`src/rtl/redux_pkg.sv`:
```
// Shared REDUX-V definitions: opcodes, control-word indices, instruction field layout and
// the fetch state encoding.
package redux_pkg;

  localparam logic [3:0] BRZR = 4'h0;
  localparam logic [3:0] JI   = 4'h1;
  localparam logic [3:0] LD   = 4'h2;
  localparam logic [3:0] ST   = 4'h3;
  localparam logic [3:0] ADDI = 4'h4;
  localparam logic [3:0] PUSH = 4'h5;
  localparam logic [3:0] POP  = 4'h6;
  localparam logic [3:0] MOV  = 4'h7;
  localparam logic [3:0] NOT  = 4'h8;
  localparam logic [3:0] AND  = 4'h9;
  localparam logic [3:0] OR   = 4'hA;
  localparam logic [3:0] XOR  = 4'hB;
  localparam logic [3:0] ADD  = 4'hC;
  localparam logic [3:0] SUB  = 4'hD;
  localparam logic [3:0] SLR  = 4'hE;
  localparam logic [3:0] SRR  = 4'hF;

  localparam int unsigned BR     = 0;
  localparam int unsigned J      = 1;
  localparam int unsigned RA     = 2;
  localparam int unsigned RE     = 3;
  localparam int unsigned DM     = 4;
  localparam int unsigned WE     = 5;
  localparam int unsigned SE     = 6;
  localparam int unsigned CTRL_W = 7;

  localparam int unsigned ALU_OP_W = 3;

  localparam int unsigned OP_W   = 4;
  localparam int unsigned REG_W  = 2;
  localparam int unsigned OP_LSB = 4;
  localparam int unsigned RA_LSB = 2;
  localparam int unsigned RB_LSB = 0;

  typedef enum logic {
    FETCH = 1'b0,
    ISSUE = 1'b1
  } fetch_state_e;

endpackage

```
`src/rtl/fetch_pc.sv`:
```
// Program counter with next-PC mux; advances (or redirects) only when load_i is asserted.
module fetch_pc
  import redux_pkg::*;
#(
  parameter int unsigned     PC_W     = 8,
  parameter logic [PC_W-1:0] RESET_PC = '0
) (
  input  logic            clk_i,
  input  logic            rst_ni,
  input  logic            load_i,
  input  logic            redirect_i,
  input  logic [PC_W-1:0] target_i,
  output logic [PC_W-1:0] pc_o
);

  logic [PC_W-1:0] pc_q, pc_d;

  // Increment wraps modulo 2^PC_W by construction.
  always_comb begin
    pc_d = pc_q;
    if (load_i) begin
      pc_d = redirect_i ? target_i : pc_q + PC_W'(1);
    end
  end

  always_ff @(posedge clk_i or negedge rst_ni) begin
    if (!rst_ni) begin
      pc_q <= RESET_PC;
    end else begin
      pc_q <= pc_d;
    end
  end

  assign pc_o = pc_q;

endmodule

```
`src/rtl/fetch_unit.sv`:
```
// REDUX-V fetch stage: two-state fetch/issue FSM feeding decode.
// Optional perf counters are compiled in with FETCH_PERF_CNT_EN.
module fetch_unit
  import redux_pkg::*;
#(
  parameter int unsigned     PC_W     = 8,
  parameter int unsigned     INSTR_W  = 8,
  parameter int unsigned     OP       = 4,
  parameter logic [PC_W-1:0] RESET_PC = '0
) (
  input  logic               clk,
  input  logic               rst_n,
  output logic               imem_req,
  output logic [PC_W-1:0]    imem_addr,
  input  logic [INSTR_W-1:0] imem_rdata,
  input  logic               imem_ready,
  input  logic               stall,
  input  logic               br_taken,
  input  logic               j_taken,
  input  logic [PC_W-1:0]    target,
  output logic               instr_valid,
  output logic [INSTR_W-1:0] instr,
  output logic [OP-1:0]      op,
  output logic [REG_W-1:0]   ra,
  output logic [REG_W-1:0]   rb,
`ifdef FETCH_PERF_CNT_EN
  output logic [15:0]        perf_fetched,
  output logic [15:0]        perf_stall,
`endif
  output logic [PC_W-1:0]    pc_out
);

  fetch_state_e        state_q, state_d;
  logic [PC_W-1:0]     pc;
  logic                pc_load;
  logic                fetch_done;
  logic [INSTR_W-1:0]  instr_q;
  logic [PC_W-1:0]     pc_out_q;

  fetch_pc #(
    .PC_W     (PC_W),
    .RESET_PC (RESET_PC)
  ) u_fetch_pc (
    .clk_i      (clk),
    .rst_ni     (rst_n),
    .load_i     (pc_load),
    .redirect_i (br_taken | j_taken),
    .target_i   (target),
    .pc_o       (pc)
  );

  always_ff @(posedge clk or negedge rst_n) begin
    if (!rst_n) begin
      state_q <= FETCH;
    end else begin
      state_q <= state_d;
    end
  end

  always_comb begin
    state_d = state_q;
    unique case (state_q)
      FETCH:   if (imem_ready) state_d = ISSUE;
      ISSUE:   if (!stall)     state_d = FETCH;
      default: state_d = FETCH;
    endcase
  end

  // Gating with rst_n drops the request and valid without waiting for a clock edge.
  always_comb begin
    imem_req    = rst_n && (state_q == FETCH);
    instr_valid = rst_n && (state_q == ISSUE);
    fetch_done  = (state_q == FETCH) && imem_ready;
    pc_load     = (state_q == ISSUE) && !stall;
  end

  always_ff @(posedge clk or negedge rst_n) begin
    if (!rst_n) begin
      instr_q  <= '0;
      pc_out_q <= RESET_PC;
    end else if (fetch_done) begin
      instr_q  <= imem_rdata;
      pc_out_q <= pc;
    end
  end

  assign imem_addr = pc;
  assign instr     = instr_q;
  assign pc_out    = pc_out_q;
  assign op        = instr_q[OP_LSB +: OP];
  assign ra        = instr_q[RA_LSB +: REG_W];
  assign rb        = instr_q[RB_LSB +: REG_W];

`ifdef FETCH_PERF_CNT_EN
  logic [15:0] perf_fetched_q, perf_fetched_d;
  logic [15:0] perf_stall_q, perf_stall_d;

  always_comb begin
    perf_fetched_d = perf_fetched_q;
    perf_stall_d   = perf_stall_q;
    if (fetch_done && (perf_fetched_q != 16'hFFFF)) perf_fetched_d = perf_fetched_q + 16'd1;
    if ((state_q == ISSUE) && stall && (perf_stall_q != 16'hFFFF)) begin
      perf_stall_d = perf_stall_q + 16'd1;
    end
  end

  always_ff @(posedge clk or negedge rst_n) begin
    if (!rst_n) begin
      perf_fetched_q <= '0;
      perf_stall_q   <= '0;
    end else begin
      perf_fetched_q <= perf_fetched_d;
      perf_stall_q   <= perf_stall_d;
    end
  end

  assign perf_fetched = perf_fetched_q;
  assign perf_stall   = perf_stall_q;
`endif

endmodule

```
`config.mk`:
```
export PLATFORM = ihp-sg13g2
export DESIGN_NAME = fetch_unit
export DESIGN_NICKNAME = d
export VERILOG_FILES = /design/src/rtl/redux_pkg.sv /design/src/rtl/fetch_pc.sv /design/src/rtl/fetch_unit.sv
export SDC_FILE = /design/constraint.sdc
export NUM_CORES = 1
export LEC_CHECK = 0
export ABC_AREA = 1
export BUFFER_PORTS_ARGS = -buffer_cell sg13g2_buf_2
export CORE_MARGIN = 20
export CORE_UTILIZATION = 50
export DETAILED_ROUTE_END_ITERATION = 12
export GPL_ROUTABILITY_DRIVEN = 0
export PLACE_DENSITY = 0.88
export SYNTH_ARGS = -nofsm -noshare
export SYNTH_HDL_FRONTEND = slang
export SYNTH_HIERARCHICAL = 1
export SYNTH_SLANG_ARGS = --single-unit
```
`constraint.sdc`:
```
create_clock -name clk -period 2.7 [get_ports clk]
set_input_delay 0.81 -clock clk [delete_from_list [all_inputs] [get_ports clk]]
set_output_delay 0.81 -clock clk [all_outputs]
set_load 0.01 [all_outputs]
```
==> results.json, run 1 <==
{
  "status": "finished, final reports clean",
  "synthToLayoutAreaGrowth_pct": 21.7,
  "maxCapViolCount": 0,
  "clkSinkCount": 25,
  "synth_top_cell_by_area": "dfrbpq_1",
  "cts_tree": "built",
  "postLayoutCoreUtil_pct": 64.3,
  "critPathCaptureType": "output port",
  "clkTransAtPathRegs_ps": 60,
  "yosysSeqAreaShare_pct": 53.7,
  "clockRootBuffer": "buf_2",
  "min_delay_path_depth": 2,
  "rows": 17,
  "hpwlAfterDp_um": 4020,
  "synth_nets": 166,
  "postCtsHoldBufs": 0,
  "cts_resized": 0,
  "die-area_um2": 11600,
  "syn_avg_cell_area_um2": 15.9,
  "worstPathMaxFanout": 8,
  "crit_chain": "buf_2 -> nor2b_1 -> buf_2",
  "p_leak_uw": 0.111,
  "nNetsFinal": 225,
  "drive_above_1_share_pct": 40.7,
  "io_buffers": 55,
  "io_pins": 56,
  "worstSetupStartpoint": "rst_n",
  "dr.first_iter.drc_count": 29,
  "cpMostUsedCell": "buf_2",
  "fmax_mhz": 513,
  "first_pass_iters": 4,
  "cts_buffer_depth": 2,
  "grt_start_max_net_pins": 9,
  "antenna_found_initial": 0,
  "drc": 0,
  "diodes": 0,
  "drv_fanout": 0,
  "syn_inst": 144,
  "rr_startpoint": "u_fetch_pc/pc_o[1]",
  "slowest_delay_ps": 120,
  "core_um2": 4320,
  "detail_route.vias_per_cell": 5.40,
  "peakVddDrop_mv": 3.05,
  "finalCriticalPeriod_ps": 1950,
  "crit_required_ps": 1890,
  "max_slew_margin_pct": 91.0,
  "cp_slowest_cell": "buf_2",
  "grt_usage_pct": 5.94,
  "drt-total-wl_um": 4790,
  "regToRegSetupSlack_ps": 1660,
  "synth_cell_types": 21,
  "maxSlewViolCount": 0,
  "yosys_warnings": 4,
  "die_h_um": 108,
  "regToRegEndpoint": "u_fetch_pc/pc_o[7]",
  "route.antenna.remaining_nets": 0,
  "critical_path_arrival_ps": 1140,
  "clock_latency_ps": 200,
  "die_w_um": 108,
  "final_cell_mix": "buf_2, nand2_1, dfrbpq_1",
  "grt-ovfl-total": 0,
  "setup_tns_ps": 0,
  "grt_pass1_wl_um": 7320,
  "hold_class": "reg -> reg",
  "post_cts.repair.setup_buffers": 0,
  "power_density_nw_per_um2": 375,
  "crit_end": "imem_req",
  "setup-violations-final": 0,
  "num_tap_cells": 0,
  "synthDominantCellAreaShare_pct": 53.7,
  "critical_path_class": "in -> out",
  "fin_crit_sh_pct": 72.2,
  "final_hold_viol_count": 0,
  "initial_core_util_pct": 52.9,
  "clock_skew_ps": 4.43,
  "wl_per_cell_um": 23.5,
  "grt_pass1_vias": 1146,
  "via_count": 1102,
  "critPathLaunchType": "input pin",
  "ys_ff_latch": 25,
  "ys_top_cells_by_area": "dfrbpq_1, nand2_2, nand2_1, nand3_1, a21oi_1",
  "ff2ff_path_depth": 7,
  "max_slew.worst_pin.slew_ps": 225,
  "h-tree-depth": 2,
  "rsz0062_at_grt": "no",
  "syn-cell-area_um2": 2280,
  "cts_buffers": 5,
  "layout_commonest_cell": "buf_2"
}
[layout make-up]
class                           instances  area, um^2
Clock inverter                          3        16.3
Multi-Input combinational cell         93         840
Sequential cell                        25        1220
Inverter                               13        79.8
Fill cell                             232        1540
Timing Repair Buffer                   65         572
Clock buffer                            5        45.4
[worst min path at each step]
stage                          from   endpoint
after floorplan           pc_out[0]  pc_out[0]
after global placement    pc_out[7]  pc_out[7]
after detailed placement  pc_out[1]  pc_out[1]
after CTS                 pc_out[4]  pc_out[4]
after global routing      pc_out[1]  pc_out[1]
final                     pc_out[4]  pc_out[4]
[critical path: cells and delay by family]
kind	cells	cell delay [ps]
AND/OR/NAND/NOR	1	120
buffers and inverters	2	210
[cell families after synthesis]
kind of cell	share of synthesized area (%)
and+or+nand+nor	29.4
AOI/OAI and AO/OA	7.39
DFF	53.7
buffers and inverters	9.54
[through the flow]
stage	instance area (um^2)	hold WS [ps]	power (uW)	worst slack, ps	instances
2_1_floorplan	2280	292	809	963	144
3_3_place_gp	2720	277	927	758	196
3_5_place_dp	2720	281	940	747	196
4_1_cts	2780	301	1050	745	204
5_1_grt	2780	324	1100	717	204
6_report	2780	299	1040	751	204
[cell usage after synthesis]
cell      number
nand4_1        1
buf_8          2
inv_1         10
buf_4          1
buf_2          2
o21ai_1        7
nand2b_1       1
nor2_1         3
inv_4          1
inv_2          2
or2_1          1
buf_1          8
nand2_2       19
nor2b_1        1
nand2_1       28
a22oi_1        3
nand3b_1       1
nand3_1       19
nor3_2         1
dfrbpq_1      25
a21oi_1        8
[per-layer routing]
metal	global-route usage, %	up-vias	wire, um
Metal5	0	-	0
Metal4	0.130	0	65
Metal3	9.63	19	2320
Metal2	14.7	488	2410
Metal1	-	595	-
[sequential cells by signal, indices dropped and copies added (netlist names)]
signal           count
instr                8
pc_out               8
u_fetch_pc/pc_o      8
state_q              1
[power breakdown]
group	switching, uW	internal, uW
clock network	73.4	40.5
logic	135	116
registers	54.4	621
Note: power is estimated with default switching activity, not from simulation.
==> run 2: changes to the inputs <==
--- a/config.mk
+++ b/config.mk
@@ -5,13 +5,13 @@
 export SDC_FILE = /design/constraint.sdc
 export NUM_CORES = 1
 export LEC_CHECK = 0
-export ABC_AREA = 1
+export ABC_AREA = 0
 export BUFFER_PORTS_ARGS = -buffer_cell sg13g2_buf_2
 export CORE_MARGIN = 20
-export CORE_UTILIZATION = 50
+export CORE_UTILIZATION = 44
 export DETAILED_ROUTE_END_ITERATION = 12
 export GPL_ROUTABILITY_DRIVEN = 0
-export PLACE_DENSITY = 0.88
+export PLACE_DENSITY = 0.83
 export SYNTH_ARGS = -nofsm -noshare
 export SYNTH_HDL_FRONTEND = slang
 export SYNTH_HIERARCHICAL = 1
==> constraint.sdc (replaced) <==
create_clock -name clk -period 1.6 [get_ports clk]
set_input_delay 0.48 -clock clk [delete_from_list [all_inputs] [get_ports clk]]
set_output_delay 0.48 -clock clk [all_outputs]
set_load 0.01 [all_outputs]
==> run 2 against run 1 <==
Area after synthesis fell by 1.2%. Sequential cell count did not move. Power rose by 93%. Register-to-register slack got worse by 1100 ps. Wire length fell by 1.3%. Count of clock-buffer cells in the layout did not move. Clock power rose by 120%. Via count fell by 4.7%. First-iteration DRC count rose to 2.7 times the previous value. Cell area fell by 0.52%. Final cell count fell by 15%. Largest power group unchanged.
==> results.json, run 2 <==
{
  "seq_power_share_pct": 60.3,
  "critical_path_class": "in -> out",
  "setup_tns_ps": 0,
  "critical_path_arrival_ps": 790,
  "min-delay-start": "pc_out[5]",
  "fin_hold_ws_ps": 319,
  "holdPathEnd": "pc_out[5]",
  "synth_nets": 135,
  "first_pass_iters": 4,
  "cts_tree": "built",
  "power_density_nw_per_um2": 729,
  "die_w_um": 112,
  "maxSlewViolCount": 0,
  "fin_crit_sh_pct": 79.4,
  "dp_cells": 166,
  "syn-cell-area_um2": 2260,
  "hold_class": "reg -> reg",
  "layout_commonest_cell": "buf_2",
  "die_h_um": 112,
  "die-area_um2": 12500,
  "ff2ff_path_depth": 5,
  "drt-total-wl_um": 4730,
  "cts_resized": 0,
  "hpwlAfterDp_um": 3890,
  "core_um2": 4830,
  "maxCapViolCount": 0,
  "drive_above_1_share_pct": 40.2,
  "grt_pass1_wl_um": 7190,
  "dr.first_iter.drc_count": 79,
  "combPwrFrac_pct": 27.1,
  "finalCriticalPeriod_ps": 1270,
  "ys_top_cells_by_area": "dfrbpq_1, mux2_1, mux2_2, o21ai_1, buf_1",
  "synthDominantCellAreaShare_pct": 54.3,
  "synth_cell_types": 28,
  "diodes": 0,
  "grt-ovfl-total": 0,
  "cellInternalPower_uw": 1520,
  "critPathCaptureType": "output port",
  "postLayoutCoreUtil_pct": 57.2,
  "initial_core_util_pct": 46.7,
  "yosys_warnings": 4,
  "power_frac_clock_pct": 12.6,
  "post-synth-top-count-cell": "dfrbpq_1",
  "synth_top_cell_by_area": "dfrbpq_1",
  "regToRegSetupSlack_ps": 530,
  "clkTransAtPathRegs_ps": 40,
  "clockRootBuffer": "buf_4",
  "crit_required_ps": 1120,
  "regToRegEndpoint": "u_fetch_pc/pc_o[5]",
  "cts_buffer_depth": 2,
  "fmax_mhz": 787,
  "io_buffers": 55,
  "status": "finished, final reports clean",
  "synth_common_cells": "dfrbpq_1, o21ai_1, mux2_1, buf_1, mux2_2",
  "num_tap_cells": 0,
  "cts_buffers": 5,
  "h-tree-depth": 2,
  "postCtsHoldBufs": 0,
  "grt_start_max_net_pins": 9,
  "antenna_found_initial": 0,
  "wl_per_cell_um": 27.2,
  "clock_skew_ps": 2.26,
  "final_cell_mix": "buf_2, dfrbpq_1, buf_1",
  "synthFlopType": "dfrbpq_1",
  "ys_ff_latch": 25,
  "detail_route.vias_per_cell": 6.03,
  "synthToLayoutAreaGrowth_pct": 22.5,
  "yosysSeqAreaShare_pct": 54.3,
  "nNetsFinal": 195,
  "grt_pass1_vias": 1065,
  "rows": 18,
  "syn_avg_cell_area_um2": 20.0,
  "grt_usage_pct": 5.29,
  "post_cts.repair.setup_buffers": 0,
  "switching_share_pct": 24.4,
  "route.antenna.remaining_nets": 0,
  "peakVddDrop_mv": 4.03,
  "setup-violations-final": 0,
  "drv_fanout": 0,
  "rsz0062_at_grt": "no",
  "final_hold_viol_count": 0,
  "max_slew.worst_pin.slew_ps": 226,
  "via_count": 1050,
  "clkSinkCount": 25,
  "worstPathMaxFanout": 8,
  "syn_inst": 113,
  "fin_cells": 174,
  "rr_startpoint": "state_q",
  "max_slew_margin_pct": 91.0,
  "critPathLaunchType": "input pin",
  "io_pins": 56,
  "min_delay_path_depth": 1,
  "clock_latency_ps": 190,
  "drc": 0,
  "p_leak_uw": 0.146,
  "nFillCells": 264,
  "switchingPower_uw": 492
}
run 2: cell count changes after synthesis, sizes merged, moves of 5 or more:
| cell | delta |
|---|---|
| a21oi | -5 |
| mux2 | +16 |
| nand2 | -45 |
| inv | -10 |
| nand3 | -15 |
run 2: cell families (layout without fill, tap and decap cells):
group                  count (synthesis)  count (layout)  share of synthesized area [%]
AOI/OAI and AO/OA                     20              20                           9.25
DFF                                   25              25                           54.3
and+or+nand+nor                       35              35                           14.8
buffers and inverters                 17              78                           8.21
muxes                                 16              16                           13.4
run 2: how the worst max path moves through the flow:
| stage | start | cells after the start | to | slack [ps] |
|---|---|---|---|---|
| final | rst_n | 3 | imem_req | 330 |
| after global routing | rst_n | 3 | imem_req | 300 |
| after CTS | rst_n | 3 | imem_req | 330 |
| after detailed placement | stall | 6 | u_fetch_pc/pc_o[5] | 300 |
| after global placement | br_taken | 6 | u_fetch_pc/pc_o[4] | 330 |
| after floorplan | br_taken | 5 | u_fetch_pc/pc_o[3] | 520 |
run 2: final cells by class:
type	count	area [um^2]	area share (%)
Multi-Input combinational cell	71	846	30.6
Sequential cell	25	1220	44.3
Timing Repair Buffer	67	588	21.3
Clock buffer	5	72.6	2.63
Inverter	3	16.3	0.591
Clock inverter	3	16.3	0.591
run 2: power groups by stage:
stage                     Combinational [uW]  Clock [uW]  Sequential [uW]
after global placement                   541           0             1220
final                                    546         253             1210
after CTS                                554         263             1220
after floorplan                          245           0             1260
after global routing                     590         282             1240
after detailed placement                 552           0             1230
run 2: per-layer routing:
metal	routed length, um	part of all wire (%)	track usage (%)	vias to the layer above
Metal1	-	-	-	530
Metal2	2160	46	12.2	495
Metal3	2500	53	9.28	25
Metal4	73	1.5	0	0
Metal5	0	0	0	-
run 2: worst max-delay path, cell delays in order:
cell	delay (ps)
buf_2	100
nor2b_1	110
buf_2	90
run 2: per-stage QoR:
stage	cell area (um^2)	setup WS (ps)	power [uW]
finish	2760	329	2010
global route	2760	296	2110
CTS	2760	325	2040
detailed placement	2670	301	1780
global placement	2670	325	1760
floorplan	2260	523	1510
==> run 3: changes to the inputs <==
--- a/config.mk
+++ b/config.mk
@@ -5,13 +5,13 @@
 export SDC_FILE = /design/constraint.sdc
 export NUM_CORES = 1
 export LEC_CHECK = 0
-export ABC_AREA = 0
+export ABC_AREA = 1
 export BUFFER_PORTS_ARGS = -buffer_cell sg13g2_buf_2
 export CORE_MARGIN = 20
-export CORE_UTILIZATION = 44
+export CORE_UTILIZATION = 49
 export DETAILED_ROUTE_END_ITERATION = 12
 export GPL_ROUTABILITY_DRIVEN = 0
-export PLACE_DENSITY = 0.83
+export PLACE_DENSITY = 0.87
 export SYNTH_ARGS = -nofsm -noshare
 export SYNTH_HDL_FRONTEND = slang
 export SYNTH_HIERARCHICAL = 1
==> constraint.sdc (replaced) <==
create_clock -name clk -period 1.25 [get_ports clk]
set_input_delay 0.375 -clock clk [delete_from_list [all_inputs] [get_ports clk]]
set_output_delay 0.375 -clock clk [all_outputs]
set_load 0.01 [all_outputs]
==> run 3 against run 2 <==
Core utilization is 6.9 points higher. Register-to-register slack lost 370 ps. Final cell count up 18%. Sequential share of layout area down 0.35 points. Largest cell class unchanged. Critical path depth rose by 4. Global-route usage grew 0.51 points. Critical endpoint is now u_fetch_pc/pc_o[7]. Via count increased by 11%. Highest routed layer is now Metal5. Die area shrank 5.9%.
==> results.json, run 3 (synthesis results as in run 1) <==
{
  "status": "finished, final reports clean",
  "layout_commonest_cell": "buf_2",
  "synthToLayoutAreaGrowth_pct": 22.0,
  "grt-ovfl-total": 0,
  "route.antenna.remaining_nets": 0,
  "diodes": 0,
  "critPathLaunchType": "flop",
  "fin_area_um2": 2790,
  "post_cts.repair.setup_buffers": 0,
  "regToRegSetupSlack_ps": 160,
  "final_cell_mix": "buf_2, nand2_1, dfrbpq_1",
  "place_area_um2": 2720,
  "nNetsFinal": 226,
  "maxCapViolCount": 0,
  "hpwlAfterDp_um": 4080,
  "cts_buffers": 5,
  "rows": 17,
  "clockRootBuffer": "buf_2",
  "holdPathEnd": "pc_out[1]",
  "cts_tree": "built",
  "critical_path_class": "reg -> reg",
  "wl_per_cell_um": 23.7,
  "core_um2": 4350,
  "dr.first_iter.drc_count": 88,
  "max_slew.worst_pin.slew_ps": 219,
  "num_tap_cells": 0,
  "critPathCaptureType": "flop",
  "via_count": 1161,
  "die-area_um2": 11700,
  "h-tree-depth": 2,
  "maxSlewViolCount": 0,
  "setup-violations-final": 0,
  "rsz0062_at_grt": "no",
  "die_h_um": 108,
  "final_hold_viol_count": 0,
  "ff2ff_path_depth": 7,
  "setup_tns_ps": 0,
  "regToRegEndpoint": "u_fetch_pc/pc_o[7]",
  "clock_latency_ps": 200,
  "max_slew_margin_pct": 91.2,
  "peakVddDrop_mv": 6.82,
  "grt_usage_pct": 5.80,
  "drive_above_1_share_pct": 40.5,
  "first_pass_iters": 4,
  "worstSetupStartpoint": "u_fetch_pc/pc_o[1]",
  "initial_core_util_pct": 52.5,
  "hold_class": "reg -> reg",
  "grt_pass1_vias": 1167,
  "fin_crit_sh_pct": 87.0,
  "io_buffers": 55,
  "drt-total-wl_um": 4850,
  "worstPathMaxFanout": 5,
  "io_pins": 56,
  "clkTransAtPathRegs_ps": 70,
  "detail_route.vias_per_cell": 5.66,
  "power_density_nw_per_um2": 809,
  "cts_buffer_depth": 2,
  "drv_fanout": 0,
  "finalCriticalPeriod_ps": 1090,
  "critical_path_arrival_ps": 1190,
  "min_delay_path_depth": 2,
  "fmax_mhz": 920,
  "rr_startpoint": "u_fetch_pc/pc_o[1]",
  "die_w_um": 108,
  "min-delay-start": "pc_out[1]",
  "antenna_found_initial": 0,
  "grt_start_max_net_pins": 9,
  "cts_resized": 0,
  "crit_required_ps": 1350,
  "clkSinkCount": 25,
  "p_leak_uw": 0.111,
  "grt_pass1_wl_um": 7520,
  "clock_skew_ps": 5.15,
  "postCtsHoldBufs": 0,
  "drc": 0
}
run 3: layout make-up:
class	instances	area (um^2)
clock inverters	3	16.3
clock buffers	5	45.4
multi-input cells	93	840
fillers	246	1560
flip-flops and latches	25	1220
inverters	13	79.8
repair buffers	66	579
run 3: metrics by stage:
step	total power [uW]	hold WS [ps]	std cells	setup slack [ps]	util [%]
final	2250	296	205	163	64.0
after global routing	2360	321	205	126	64.0
after CTS	2270	300	205	190	64.0
after detailed placement	2030	280	197	133	62.6
after global placement	2000	278	197	193	62.6
after floorplan	1750	292	144	210	-
run 3: worst max path at each step:
| stage | end | slack [ps] | cells after the start |
|---|---|---|---|
| after CTS | imem_req | 190 | 3 |
| after global routing | u_fetch_pc/pc_o[7] | 130 | 7 |
| final | u_fetch_pc/pc_o[7] | 160 | 7 |
| after global placement | u_fetch_pc/pc_o[4] | 190 | 6 |
| after detailed placement | u_fetch_pc/pc_o[4] | 130 | 7 |
| after floorplan | u_fetch_pc/pc_o[4] | 210 | 7 |
run 3: routing by layer:
layer | vias to the layer above | wire (um) | GRT usage [%]
Metal1 | 595 | - | -
Metal3 | 54 | 1970 | 8.22
Metal2 | 510 | 2640 | 15.8
Metal5 | - | 8 | 0
Metal4 | 2 | 233 | 0.243
run 3: report_power, final:
group	switching, uW	internal, uW
Combinational	295	252
Sequential	116	1340
Clock	160	87.5
run 3: worst max-delay path, stage by stage, from the launching register on:
cell and delay [ps]:
dfrbpq_1 240, nand3_1 190, nor3_2 170, nand3_1 150
nand2_1 70, nand3_1 80, nand2_1 50, nand2_1 40
